`src/rtl/daq_trig_responder.sv`:
```
// DAQ-side trigger responder: delayed capture window into a sample buffer,
// hold-for-readout handshake, and missed-trigger bookkeeping.
module daq_trig_responder #(
  parameter int ADDR_W = 10,
  parameter int DLY_W  = 8
) (
  input  logic              clk,
  input  logic              rst,
  input  logic              run,
  input  logic              trig_in,
  input  logic [5:0]        pulse_ctr,
  input  logic [DLY_W-1:0]  cap_dly,
  input  logic [ADDR_W-1:0] cap_len,
  input  logic              readout_done,
  output logic              trig_rdy,
  output logic              wr_en,
  output logic [ADDR_W-1:0] wr_addr,
  output logic              data_rdy,
  output logic [5:0]        trig_tag,
  output logic [7:0]        missed_ctr,
  output logic              overrun
);

  localparam logic [2:0] IDLE    = 3'd0;
  localparam logic [2:0] DELAY   = 3'd1;
  localparam logic [2:0] CAPTURE = 3'd2;
  localparam logic [2:0] HOLD    = 3'd3;
  localparam logic [2:0] ARM     = 3'd4;

  logic [2:0]        state_q, state_d;
  logic              run_s1_q, run_s1_d, run_s2_q, run_s2_d;
  logic              rd_s1_q, rd_s1_d, rd_s2_q, rd_s2_d, rd_prev_q, rd_prev_d;
  logic              trig_rdy_q, trig_rdy_d;
  logic              wr_en_q, wr_en_d;
  logic [ADDR_W-1:0] wr_addr_q, wr_addr_d;
  logic              data_rdy_q, data_rdy_d;
  logic [5:0]        trig_tag_q, trig_tag_d;
  logic [7:0]        missed_q, missed_d;
  logic              overrun_q, overrun_d;
  logic [DLY_W-1:0]  dly_ctr_q, dly_ctr_d;
  logic [ADDR_W-1:0] len_q, len_d;

  logic              rd_rise;
  logic              missed_trig;
  logic [ADDR_W-1:0] last_addr;

  assign rd_rise     = rd_s2_q & ~rd_prev_q;
  assign missed_trig = trig_in & run_s2_q & (state_q != IDLE);
  // len_q of 0 wraps to all-ones, giving the full 2^ADDR_W sample window
  assign last_addr   = len_q - 1'b1;

  always_comb begin
    run_s1_d   = run;
    run_s2_d   = run_s1_q;
    rd_s1_d    = readout_done;
    rd_s2_d    = rd_s1_q;
    rd_prev_d  = rd_s2_q;
    state_d    = state_q;
    trig_rdy_d = trig_rdy_q;
    wr_en_d    = wr_en_q;
    wr_addr_d  = wr_addr_q;
    data_rdy_d = data_rdy_q;
    trig_tag_d = trig_tag_q;
    missed_d   = missed_q;
    overrun_d  = overrun_q;
    dly_ctr_d  = dly_ctr_q;
    len_d      = len_q;

    if (!run_s2_q) begin
      state_d    = IDLE;
      trig_rdy_d = 1'b1;
      wr_en_d    = 1'b0;
      wr_addr_d  = '0;
      data_rdy_d = 1'b0;
    end else begin
      case (state_q)
        IDLE: begin
          if (trig_in) begin
            trig_rdy_d = 1'b0;
            trig_tag_d = pulse_ctr;
            dly_ctr_d  = cap_dly;
            len_d      = cap_len;
            state_d    = DELAY;
          end
        end
        DELAY: begin
          if (dly_ctr_q == '0) begin
            wr_en_d   = 1'b1;
            wr_addr_d = '0;
            state_d   = CAPTURE;
          end else begin
            dly_ctr_d = dly_ctr_q - 1'b1;
          end
        end
        CAPTURE: begin
          if (wr_addr_q == last_addr) begin
            wr_en_d    = 1'b0;
            wr_addr_d  = '0;
            data_rdy_d = 1'b1;
            state_d    = HOLD;
          end else begin
            wr_addr_d = wr_addr_q + 1'b1;
          end
        end
        HOLD: begin
          if (rd_rise) begin
            data_rdy_d = 1'b0;
            overrun_d  = 1'b0;
            state_d    = ARM;
          end
        end
        ARM: begin
          trig_rdy_d = 1'b1;
          state_d    = IDLE;
        end
        default: begin
          state_d    = IDLE;
          trig_rdy_d = 1'b1;
          wr_en_d    = 1'b0;
          wr_addr_d  = '0;
          data_rdy_d = 1'b0;
        end
      endcase
    end

    // a rejected trigger overrides a same-cycle readout clear of overrun
    if (missed_trig) begin
      overrun_d = 1'b1;
      if (missed_q != 8'hFF) missed_d = missed_q + 8'd1;
    end
  end

  always_ff @(posedge clk or posedge rst) begin
    if (rst) begin
      state_q    <= IDLE;
      run_s1_q   <= 1'b0;
      run_s2_q   <= 1'b0;
      rd_s1_q    <= 1'b0;
      rd_s2_q    <= 1'b0;
      rd_prev_q  <= 1'b0;
      trig_rdy_q <= 1'b1;
      wr_en_q    <= 1'b0;
      wr_addr_q  <= '0;
      data_rdy_q <= 1'b0;
      trig_tag_q <= '0;
      missed_q   <= '0;
      overrun_q  <= 1'b0;
    end else begin
      state_q    <= state_d;
      run_s1_q   <= run_s1_d;
      run_s2_q   <= run_s2_d;
      rd_s1_q    <= rd_s1_d;
      rd_s2_q    <= rd_s2_d;
      rd_prev_q  <= rd_prev_d;
      trig_rdy_q <= trig_rdy_d;
      wr_en_q    <= wr_en_d;
      wr_addr_q  <= wr_addr_d;
      data_rdy_q <= data_rdy_d;
      trig_tag_q <= trig_tag_d;
      missed_q   <= missed_d;
      overrun_q  <= overrun_d;
    end
  end

  // Delay and length registers are always loaded before use, so they need no reset
  always_ff @(posedge clk) begin
    dly_ctr_q <= dly_ctr_d;
    len_q     <= len_d;
  end

  assign trig_rdy   = trig_rdy_q;
  assign wr_en      = wr_en_q;
  assign wr_addr    = wr_addr_q;
  assign data_rdy   = data_rdy_q;
  assign trig_tag   = trig_tag_q;
  assign missed_ctr = missed_q;
  assign overrun    = overrun_q;

endmodule

```
`config.mk`:
```
export PLATFORM = asap7
export DESIGN_NAME = daq_trig_responder
export DESIGN_NICKNAME = d
export VERILOG_FILES = /design/src/rtl/daq_trig_responder.sv
export SDC_FILE = /design/constraint.sdc
export NUM_CORES = 1
export LEC_CHECK = 0
export ABC_CLOCK_PERIOD_IN_PS = 600
export BUFFER_PORTS_ARGS = -buffer_cell BUFx2_ASAP7_75t_R
export CAP_MARGIN = 20
export CORE_ASPECT_RATIO = 2
export CORE_MARGIN = 1
export CORE_UTILIZATION = 27
export CORNER = BC
export DETAILED_ROUTE_END_ITERATION = 7
export GPL_TIMING_DRIVEN = 0
export PLACE_DENSITY_LB_ADDON = 0.1
export SLEW_MARGIN = 20
export SYNTH_ARGS = -nofsm -noshare
export SYNTH_HDL_FRONTEND = slang
export SYNTH_SLANG_ARGS = --single-unit
```
`constraint.sdc`:
```
# times in ps, capacitances in fF
create_clock -name clk -period 600 [get_ports clk]
set_input_delay 90 -clock clk [delete_from_list [all_inputs] [get_ports clk]]
set_output_delay 90 -clock clk [all_outputs]
set_load 10 [all_outputs]
```
Word-level counts from Yosys, hierarchy flattened. Cells that the tools add are included.

Register bits after elaboration: 54. Bits in latches: 0. Bits in writable memories: 0. Bits in read-only memories: 0. Bits of input ports: 29. Word-level logic and storage cells: 84. Memories kept: 0.

Add/subtract/negate cells: 4. Multipliers: 0. Divide/modulo/power cells: 0. Order comparisons: 0. Equal/unequal tests: 15. Shift-type cells: 0. Multiplexer cells: 27. Bitwise gates (word level): 4. Reductions and logical operators: 19.

Operators with widths (count): $mux 10 (3); $pmux 10 s3 (1); $mux 8 (2); $pmux 8 s2 (1); $mux 3 (5); $ne 3x3->1 const B (4); $pmux 3 s4 (1); $reduce_and 3->1 (4); $mux 1 (11); $add 10x1->10 const B (1); $eq 10x10->1 (1); $ne 2x2->1 const B (5); $sub 10x1->10 const B (1); $reduce_or 3->1 (3); $add 8x1->8 const B (1); $logic_not 8->1 (1); $ne 8x8->1 const B (1); $reduce_and 4->1 (2); $reduce_bool 2->1 (4); $sub 8x1->8 const B (1); $eq 3x2->1 const B (2); $pmux 1 s3 (2); $reduce_and 2->1 (3); $and 1x1->1 (3); 6 further kinds (6).

Depth between registers and ports, before layout. Gate-level depths: netlist of run 1.

Depth in word-level cells: 6. Gate-level depth with buffers: 8. Mapped depth without buffers: 6.

Worst setup path before layout of run 1. No wires, ideal clock.

Path type: input -> register. Start point: in trig_in. End point: reg missed_q[6] (netlist: missed_ctr[6]). Library setup time: 14.8 ps. Arrival time: 214.7 ps. Required time: 585.2 ps. Path slack: 370.6 ps. Stages: 6. Buffers on the path: 0. Path through: INVx1 > NOR3x1 > OAI21x1 > OR4x1 > OR4x1 > XNOR2x2.

Cells in the longest elaborated chain, start to end: 3.

RTL lines: from (decl) (line 10) `input logic trig_in,`; $and 1x1->1 (2 in series) (line 48) `assign missed_trig = trig_in & run_s2_q & (state_q != IDLE);`; $reduce_and 2->1 (no line); to (signal assigned) (line 160) `missed_q <= missed_d;`; to (decl) (line 38) `logic [7:0] missed_q, missed_d;`.

No other way between the ends. A chain may end at the register's enable or synchronous reset.

Worst setup path after layout of run 1.
Start point: reg wr_addr_q[0] (netlist: wr_addr[0]). End point: out wr_addr[0].

RTL lines: from (decl) (line 35) `logic [ADDR_W-1:0] wr_addr_q, wr_addr_d;`; from (signal assigned) (line 157) `wr_addr_q <= wr_addr_d;`; to (decl) (line 17) `output logic [ADDR_W-1:0] wr_addr,`.

No word-level cell between the ends.

==> results of run 1 <==
==> cells by family after synthesis <==
family	count (synthesis)
AO/OA/AOI/OAI	88
flip-flops	54
buffers and inverters	54
other	1
AND/OR/NAND/NOR	89
XOR/XNOR	20
==> layout make-up <==
type	instances	area [sq um]
Fill cell	826	105
Timing Repair Buffer	58	4.49
Clock inverter	2	0.175
Sequential cell	54	18.9
Tie cell	36	1.57
Inverter	43	1.90
Tap cell	132	3.85
Clock buffer	6	0.583
Multi-Input combinational cell	197	22.0
Buffer	11	1.05
==> metal layers <==
| metal | track usage | part of all wire |
|---|---|---|
| M7 | 0 | 0 |
| M6 | 0 | 0 |
| M5 | 0.0271 | 0.063 |
| M4 | 0.0120 | 0.037 |
| M3 | 0.132 | 0.59 |
| M2 | 0.0932 | 0.31 |
==> cells in the final DEF, fill, tap and decap left out, types with 13 or more instances in the layout <==
cell type    netlist  layout
OR3x1             15      15
DFFHQNx1          18      18
XNOR2x2           13      13
AND2x2            16      16
OA21x2            18      18
TIEHIx1            1      36
BUFx2              6      63
NOR2x1            15      15
INVx1             42      42
AND3x1            14      14
DFFASRHQNx1       36      36
AO21x1            26      26
==> registers in the layout (all words and copies together), names as in the netlist, 3 cells and up <==
register,flops
dly_ctr_q,8
state_q,3
len_q,10
missed_ctr,8
trig_tag,6
wr_addr,10
==> worst paths after layout <==
path / slack [ps] / to / startpoint
hold reg to reg: 31 / run_s2_q$_DFF_PP0_ / run_s1_q$_DFF_PP0_
setup reg to reg: 365 / wr_addr[8]$_DFFE_PP0P_ / len_q[1]$_DFFE_PP_
max in group asynchronous: 476 / wr_en$_DFFE_PP0P_ / rst
setup / recovery: 352 / wr_addr[0] / wr_addr[0]$_DFFE_PP0P_
hold / removal: 31 / run_s2_q$_DFF_PP0_ / run_s1_q$_DFF_PP0_
min in group asynchronous: 52 / missed_ctr[3]$_DFFE_PP0P_ / rst
==> through the flow <==
step,area (sq um),setup slack [ps],utilization,power [mW],hold WS [ps]
3_5_place_dp,53.8,347,0.337,0.544,31.4
3_3_place_gp,53.4,347,0.334,0.542,31.1
4_1_cts,54.5,351,0.341,0.614,30.9
6_report,54.5,352,0.341,0.608,31.4
5_1_grt,54.5,347,0.341,0.631,32.0
2_1_floorplan,45.4,371,-,0.493,30.8
==> power by group through the flow <==
stage | logic, mW | registers, mW | clock network [mW]
after floorplan | 0.265 | 0.228 | 0
after global placement | 0.307 | 0.235 | 0
after detailed placement | 0.308 | 0.235 | 0
after CTS | 0.310 | 0.231 | 0.0740
after global routing | 0.319 | 0.234 | 0.0775
final | 0.307 | 0.229 | 0.0713
==> summary.txt, run 1 <==
Detailed routing
  – Routed wl M3: between 500 and 600 microns
  – Detailed Routing Iterations Pass 1: 3
  – 1st-iter DRT viols: 32
  – Detailed-route via count: approximately 3k
  – Final ANT Viol Nets: 0
  – Routed wire length: 964 microns
  – WL per Instance: about 1.8 microns
  – Residual DRC: 0
  – Vias per inst: 5.68
  – M2 wire length: roughly 300 microns
  – M4 WL: between 30 and 40 microns

Outcome
  – Status: completed

Setup path
  – Largest delay share family, worst path: flip-flops
  – Critical path depth in cells: 2
  – CP endpoint kind: output pin
  – Reg2reg path depth: 8
  – Buffers plus inverters on the worst setup path: 2
  – Crit path cell chain: INVx1, BUFx2
  – Critical Path RT: 510 ps
  – Critical Path Source Type: flop
  – Slowest cell on crit path: DFFASRHQNx1
  – CP max FO: 6
  – CP arrival: 158 ps
  – Slowest stage delay, CP: 59 ps
  – Setup CP Type: flop to output pin

STA
  – RSZ-0062 raised after global routing: false
  – F_max: a little over 4000 MHz
  – Slew HR: 0.821
  – Setup violators final: 0
  – Clk_skew: 3.70 ps
  – Final Hold Viols: 0
  – Crit share post-route: 0.413
  – Slew @ Worst Pin: approximately 57 ps
  – Setup TNS: 0 ps
  – Fin. max-slew vios: 0
  – Fin crit period: between 200 and 250 ps

Clocking
  – Post-CTS Resized: 0
  – CTS Hold Bufs: 0
  – Max H-tree Level: 2
  – CTS buffer count: 5
  – Postcts setup bufs: 0
  – Clock Sinks: 54
  – Clock Path Buffers: 2
  – Clock-pin slew on the worst setup and hold paths: approximately 24 ps
  – Worst skew pair latency: 46 ps
  – CTS tree: built
  – Clock Tree Root: BUFx4

Floorplanning
  – Die height: 20.0 microns
  – IO Pins: 57
  – Row count: 66
  – Area of the die: ~220 sq um
  – Starting density of the core: 0.275
  – Die width: between 10 and 15 microns
  – Core area: approximately 160 sq um

Logic synthesis
  – Sequential share of the synthesized area: 0.430
  – Yosys warnings: 1
  – XOR/XNOR Fraction of Synth Area: 0.0730
  – Simple-Gate Fraction of Synth Area: 0.199
  – Area contributors post-synth: DFFASRHQNx1 31%, DFFHQNx1 12%, AO21x1 5.2%
  – Post-synth top area cell: DFFASRHQNx1
  – Synth cell types: 39
  – Synth Flop Type: DFFASRHQNx1
  – Netlist Area Pre-Place: ~44 sq um
  – Commonest cells in the netlist: 42 x INVx1, 36 x DFFASRHQNx1, 26 x AO21x1
  – Average size of a mapped cell: 0.144 sq um
  – Adder-cell share of the synthesized area: 0
  – Cells after synthesis: slightly above 300
  – Top-area cell type share of the netlist area: 0.311
  – Most frequent cell after synthesis: INVx1
  – Asr flop ratio synth: 0.667
  – Compound-gate portion of the synthesized area: 0.230
  – FF+latch count, synth: 54
  – Main combinational cell family by area after synthesis: compound AO/OA/AOI/OAI gates

Placed design
  – GPL Wtd Cong: between 0.5 and 0.6
  – HPWL Detailed: 781 microns
  – I/O Buffers: between 50 and 60
  – Placed instance count: about 530

Global routing
  – Largest net degree at the start of global routing: 18
  – Vias in the first global route: 3122
  – GRT Overall Usage: 0.0552
  – Overflow after GRT: 0
  – Global-route wire length before repair: roughly 1500 microns

Job
  – Max Cap Viol: 0

Min path
  – Hold Path Depth: 1
  – Worst hold path type: flop to flop

Power and ir drop
  – Pwr dens: around 11000 nW/um^2
  – Logic pwr share: 0.505
  – P_int: ~340 uW
  – Seq pwr share: 0.377
  – Net Sw Power: 266 uW
  – Clock power frac: 0.117
  – Switching Fraction: 0.437
  – Leak pwr: about 28 nW
  – VDD IR max: 0.00189 V

Finish
  – ANT cells: 0
  – Share of cells above drive strength 1: 0.376
  – Nets: roughly 440
  – Final Non-Filler Cells: 539
  – Area growth, synth to finish: 24.2%
(Power assumes the default switching activity.)
==> inputs of run 2 (changes only) <==
ABC_AREA = 1   (was unset)
ABC_CLOCK_PERIOD_IN_PS = 230   (was 600)
clock period = 230 ps   (was 600 ps; I/O delays follow)
==> run 2 against run 1 <==
Net effect:
- non-clock buffer count grew 39
- die area grew 5.4%
- wire length shrank 3.7%
- cell count grew 15%
- count of clock-buffer cells in the layout is the same
- critical endpoint is now wr_addr[9]$_DFFE_PP0P_
- largest power group unchanged
==> summary.txt, run 2 <==
Logic synthesis
  – FF+latch count, synth: 54
  – Asr flop ratio synth: 0.667
  – Commonest cells in the netlist: 56 x INVx1, 49 x NOR2x1, 37 x AO21x1
  – Synth cell types: 31
  – Area contributors post-synth: DFFASRHQNx1 29%, DFFHQNx1 11%, NOR2x1 9.2%
  – Yosys warnings: 1
  – Cells after synthesis: 342
  – Top-area cell type share of the netlist area: 0.293
  – Most frequent cell after synthesis: INVx1
  – Average size of a mapped cell: 0.136 sq um
  – Netlist Area Pre-Place: around 47 sq um
  – Synth Flop Type: DFFASRHQNx1
  – Post-synth top area cell: DFFASRHQNx1
  – Sequential share of the synthesized area: 0.405

Setup path
  – Critical Path Source Type: flop
  – Setup CP Type: flop to flop
  – Worst reg2reg endpoint: wr_addr[9]$_DFFE_PP0P_
  – CP endpoint: wr_addr[9]$_DFFE_PP0P_
  – CP endpoint kind: flop
  – Critical Path RT: around 260 ps
  – Crit path cell chain: BUFx6f, NOR2x1, AND2x2, NAND2x2, NOR2x1, NAND2x1, NOR2x1, NAND2x1, NOR2x1, XOR2x2, OAI22x1
  – Slowest stage delay, CP: between 40 and 50 ps
  – CP arrival: 255 ps
  – Worst setup path startpoint: wr_addr[0]$_DFFE_PP0P_
  – Buffers plus inverters on the worst setup path: 1
  – CP max FO: 7
  – Reg2reg setup slack: roughly 7.2 ps
  – Reg-to-Reg Start: wr_addr[0]$_DFFE_PP0P_
  – Reg2reg path depth: 11
  – Critical path depth in cells: 11
  – Largest delay share family, worst path: simple AND/OR/NAND/NOR gates
  – Worst path most repeated cell: NOR2x1
  – Slowest cell on crit path: DFFASRHQNx1

Finish
  – Commonest non-fill, non-tap cell in the layout: BUFx2
  – Share of cells above drive strength 1: 0.380
  – Area growth, synth to finish: 30.6%
  – Nets: 512
  – ANT cells: 0
  – Most frequent cells in the layout: 81 x BUFx2, 53 x INVx1, 49 x NOR2x1

Power and ir drop
  – Clock power frac: 0.087
  – Logic pwr share: 0.616
  – Net Sw Power: around 980 uW
  – Tot Pwr: 2.12 mW
  – VDD IR max: between 0.004 and 0.005 V
  – Pwr dens: between 30000 and 40000 nW/um^2
  – Seq pwr share: 0.297
  – P_int: 1.14 mW
  – Switching Fraction: 0.464
  – Leak pwr: 33.1 nW

Global routing
  – Global-route wire length before repair: 1560 microns
  – Vias in the first global route: ~3.3k
  – GRT Overall Usage: 0.0534
  – Overflow after GRT: 0
  – Largest net degree at the start of global routing: 17

Floorplanning
  – Row count: about 70
  – Area of the die: 233 sq um
  – Starting density of the core: 0.275
  – Die width: between 10 and 15 microns
  – Die height: 20.6 microns
  – Core area: roughly 170 sq um
  – IO Pins: 57

Placed design
  – Pre-CTS setup slack: -12.4 ps
  – I/O Buffers: 56
  – GPL Wtd Cong: roughly 0.52
  – HPWL Detailed: about 760 microns

Detailed routing
  – Detailed-route via count: 3091
  – 1st-iter DRT viols: 42
  – Residual DRC: 0
  – Routed wire length: a little over 900 microns
  – Vias per inst: 4.99
  – Detailed Routing Iterations Pass 1: 2
  – M4 WL: 33 microns
  – M2 wire length: ~300 microns
  – Routed wl M3: 547 microns
  – WL per Instance: about 1.5 microns
  – Final ANT Viol Nets: 0

STA
  – Slew HR: 0.825
  – Hold_ws: approximately 2.1 ps
  – Setup TNS: 0 ps
  – Fin. max-slew vios: 0
  – Setup violators final: 0
  – Clk_skew: just under 3 ps
  – Crit share post-route: 0.969
  – Slew @ Worst Pin: around 56 ps
  – Final Hold Viols: 0
  – F_max: around 4500 MHz
  – Fin crit period: approximately 220 ps
  – Setup ws final: a little over 7 ps

Clocking
  – Clock-pin slew on the worst setup and hold paths: around 23 ps
  – Clock Path Buffers: 2
  – Clock Sinks: 54
  – Worst skew pair latency: between 40 and 50 ps
  – CTS buffer count: 5
  – Clock Tree Root: BUFx4
  – Max H-tree Level: 2
  – CTS tree: built

Outcome
  – Status: completed

Min path
  – Worst hold path type: input port to flop
  – Min-delay src: cap_len[1]

Job
  – Max Cap Viol: 0
==> run 2: routing by layer <==
metal	track usage	vias up	part of all wire
M1	-	1294	-
M2	0.0917	1672	0.32
M3	0.126	82	0.59
M4	0.0127	43	0.036
M5	0.0245	0	0.051
M6	0	0	0
M7	0	-	0
==> run 2: logic make-up (layout without fill, tap and decap cells) <==
family / after synthesis / count (layout) / synth area share
other: 1 / 36 / 0.000938
buffers and inverters: 69 / 176 / 0.0756
XOR/XNOR: 33 / 33 / 0.115
flip-flops: 54 / 54 / 0.405
AO/OA/AOI/OAI: 75 / 75 / 0.172
AND/OR/NAND/NOR: 110 / 110 / 0.232
==> run 2: power by group through the flow <==
stage | clock, mW | sequential [mW] | combinational, mW
after floorplan | 0 | 0.639 | 1.07
after detailed placement | 0 | 0.652 | 1.22
after global routing | 0.202 | 0.640 | 1.37
final | 0.185 | 0.628 | 1.30
after global placement | 0 | 0.652 | 1.21
after CTS | 0.193 | 0.632 | 1.28
==> run 2: timing repair <==
action                                 4_1_cts  5_1_grt
setup endpoints to repair                   13       14
setup buffers                                8       13
gates cloned                                 0        0
endpoints found under the hold margin       23        0
gates resized for setup                      6        2
pin swaps                                    3        5
hold buffers                                20        0
==> run 2: worst min-delay path by stage <==
stage,end,slack [ps],depth (start not counted)
after detailed placement,rd_prev_d$_DFF_PP0_,31,1
after global routing,len_q[1]$_DFFE_PP_,0.07,2
final,len_q[1]$_DFFE_PP_,2,2
after floorplan,rd_s1_q$_DFF_PP0_,25,0
after CTS,len_q[1]$_DFFE_PP_,0.1,2
after global placement,rd_prev_d$_DFF_PP0_,31,1
==> run 2: through the flow <==
stage / instance area, sq um / instances / util
3_5_place_dp: 56.7 / 571 / 0.334
6_report: 60.9 / 620 / 0.359
4_1_cts: 59.7 / 607 / 0.352
2_1_floorplan: 48.2 / 377 / -
3_3_place_gp: 56.3 / 569 / 0.332
5_1_grt: 60.9 / 620 / 0.359
==> run 2: final cells by class <==
cell class	count	area (sq um)
inverters	60	2.73
repair buffers	99	7.81
clock buffers	6	0.583
multi-input cells	218	24.2
plain buffers	9	0.904
tie cells	36	1.57
clock inverters	2	0.160
flip-flops and latches	54	19.0
well taps	136	3.97
fillers	929	109
==> inputs of run 3 (changes only) <==
GPL_TIMING_DRIVEN = unset   (was 0)
PLACE_DENSITY = 0.44   (was unset)
PLACE_DENSITY_LB_ADDON = unset   (was 0.1)
==> run 3 against run 2 <==
Net effect:
- global-route usage is 0.31 points lower
- via count is 2.7% lower
- non-clock buffer count is 14 lower
- combinational power is 3% lower
- die area stayed put
- utilization is 0.94 points lower
- sequential power hardly changed
- clock skew is 0.24 ps higher
==> summary.txt, run 3 (same netlist as run 2, synthesis figures left out) <==
Power and ir drop
  – Clock power frac: 0.095
  – P_int: around 1.1 mW
  – Net Sw Power: 967 uW
  – Switching Fraction: 0.464
  – VDD IR max: roughly 0.0066 V
  – Logic pwr share: 0.603
  – Seq pwr share: 0.302
  – Tot Pwr: roughly 2.1 mW
  – Pwr dens: approximately 35000 nW/um^2
  – Leak pwr: roughly 31 nW

Setup path
  – Slowest cell on crit path: DFFHQNx1
  – Reg2reg path depth: 11
  – Setup CP Type: flop to flop
  – Critical Path Source Type: flop
  – Slowest stage delay, CP: approximately 48 ps
  – CP max FO: 5
  – Worst path most repeated cell: NAND2x1
  – CP arrival: roughly 260 ps
  – CP endpoint kind: flop
  – Critical Path RT: between 200 and 300 ps
  – Crit path cell chain: NAND2x2, BUFx3, XOR2x1, XOR2x2, NAND2x1, NOR2x2, NAND2x1, OAI21x1, BUFx3, NAND3x1, NAND2x1

Global routing
  – Overflow after GRT: 0
  – Vias in the first global route: ~3.1k
  – GRT Overall Usage: 0.0502
  – Global-route wire length before repair: between 1000 and 1500 microns
  – Largest net degree at the start of global routing: 34

STA
  – Fin. max-slew vios: 0
  – Slew @ Worst Pin: just over 80 ps
  – F_max: approximately 4500 MHz
  – Clk_skew: between 3 and 4 ps
  – Hold_ws: 5.54 ps
  – Fin crit period: roughly 220 ps
  – Setup violators final: 0
  – Setup TNS: 0 ps
  – Crit share post-route: 0.969
  – Final Hold Viols: 0
  – Setup ws final: 7.20 ps
  – Slew HR: 0.749
  – RSZ-0062 raised after global routing: true

Floorplanning
  – Starting density of the core: 0.275
  – Area of the die: approximately 230 sq um
  – Core area: between 150 and 200 sq um
  – IO Pins: 57
  – Die height: roughly 21 microns
  – Die width: 11.3 microns
  – Row count: a little under 70

Finish
  – Commonest non-fill, non-tap cell in the layout: BUFx2
  – Area growth, synth to finish: 27.2%
  – Nets: roughly 500
  – Share of cells above drive strength 1: 0.349
  – Design Area, Final: 59.4 sq um
  – ANT cells: 0
  – Most frequent cells in the layout: 76 x BUFx2, 54 x INVx1, 49 x NOR2x1
  – Core Util, Final: 0.350
  – Final Non-Filler Cells: 606

Clocking
  – CTS tree: built
  – Max H-tree Level: 2
  – CTS buffer count: 5
  – Worst skew pair latency: 45 ps
  – Clock Path Buffers: 2
  – Clock Tree Root: BUFx4
  – Clock Sinks: 54
  – Clock-pin slew on the worst setup and hold paths: 23 ps

Detailed routing
  – Vias per inst: around 5
  – 1st-iter DRT viols: 51
  – Detailed-route via count: between 3k and 4k
  – WL per Instance: 1.47 microns
  – Routed wire length: around 890 microns
  – Routed wl M3: just over 500 microns
  – Detailed Routing Iterations Pass 1: 2
  – M2 wire length: 290 microns
  – M4 WL: roughly 40 microns
  – Final ANT Viol Nets: 0
  – Residual DRC: 0

Placed design
  – Placed instance count: between 500 and 600
  – Pre-CTS setup slack: around 10 ps
  – GPL Wtd Cong: 0.534
  – HPWL Detailed: between 700 and 800 microns
  – Post-place instance area: ~57 sq um
  – I/O Buffers: 56

Min path
  – Worst hold path type: input port to async pin

Outcome
  – Status: completed

Job
  – Max Cap Viol: 0
## run 3: critical path, delay by kind of cell, from the launching register on
family                    cells  cell delay [ps]
DFF                           1               48
AOI/OAI and AO/OA             1               14
and+or+nand+nor               6               68
xor gates and xnor gates      2               40
buffers and inverters         2               39
## run 3: path summary, 6_finish.rpt
check / startpoint / to / slack [ps]
hold / removal: rst / trig_tag[4]$_DFFE_PP0P_ / 6
setup reg to reg: len_q[1]$_DFFE_PP_ / wr_en$_DFFE_PP0P_ / 7
max in group asynchronous: rst / trig_rdy$_DFFE_PP1P_ / 191
hold reg to reg: run_s1_q$_DFF_PP0_ / run_s2_q$_DFF_PP0_ / 31
setup / recovery: len_q[1]$_DFFE_PP_ / wr_en$_DFFE_PP0P_ / 7
min in group clk: readout_done / rd_s1_q$_DFF_PP0_ / 9
## run 3: layout make-up
type	instances	area, sq um
fillers	893	110
repair buffers	94	7.17
clock buffers	6	0.685
well taps	136	3.97
clock inverters	2	0.146
tie cells	36	1.57
multi-input cells	218	24.2
flip-flops and latches	54	18.9
inverters	60	2.71
## run 3: what timing repair did
item,in CTS,in global routing
endpoints found under the setup margin,0,7
setup buffers,0,2
hold endpoints to repair,18,0
hold buffers,20,0
resized for setup,0,1
## run 3: power by group through the flow
stage	registers (mW)	logic, mW	clock network [mW]
6_report	0.629	1.26	0.198
5_1_grt	0.640	1.31	0.214
4_1_cts	0.631	1.26	0.205
3_5_place_dp	0.642	1.25	0
3_3_place_gp	0.641	1.24	0
2_1_floorplan	0.639	1.07	0
## run 3: metal layers
metal / GRT usage / vias up / part of all wire
M1: - / 1265 / -
M2: 0.0895 / 1621 / 0.33
M3: 0.113 / 84 / 0.57
M4: 0.0124 / 37 / 0.045
M5: 0.0269 / 0 / 0.059
M6: 0 / 0 / 0
M7: 0 / - / 0
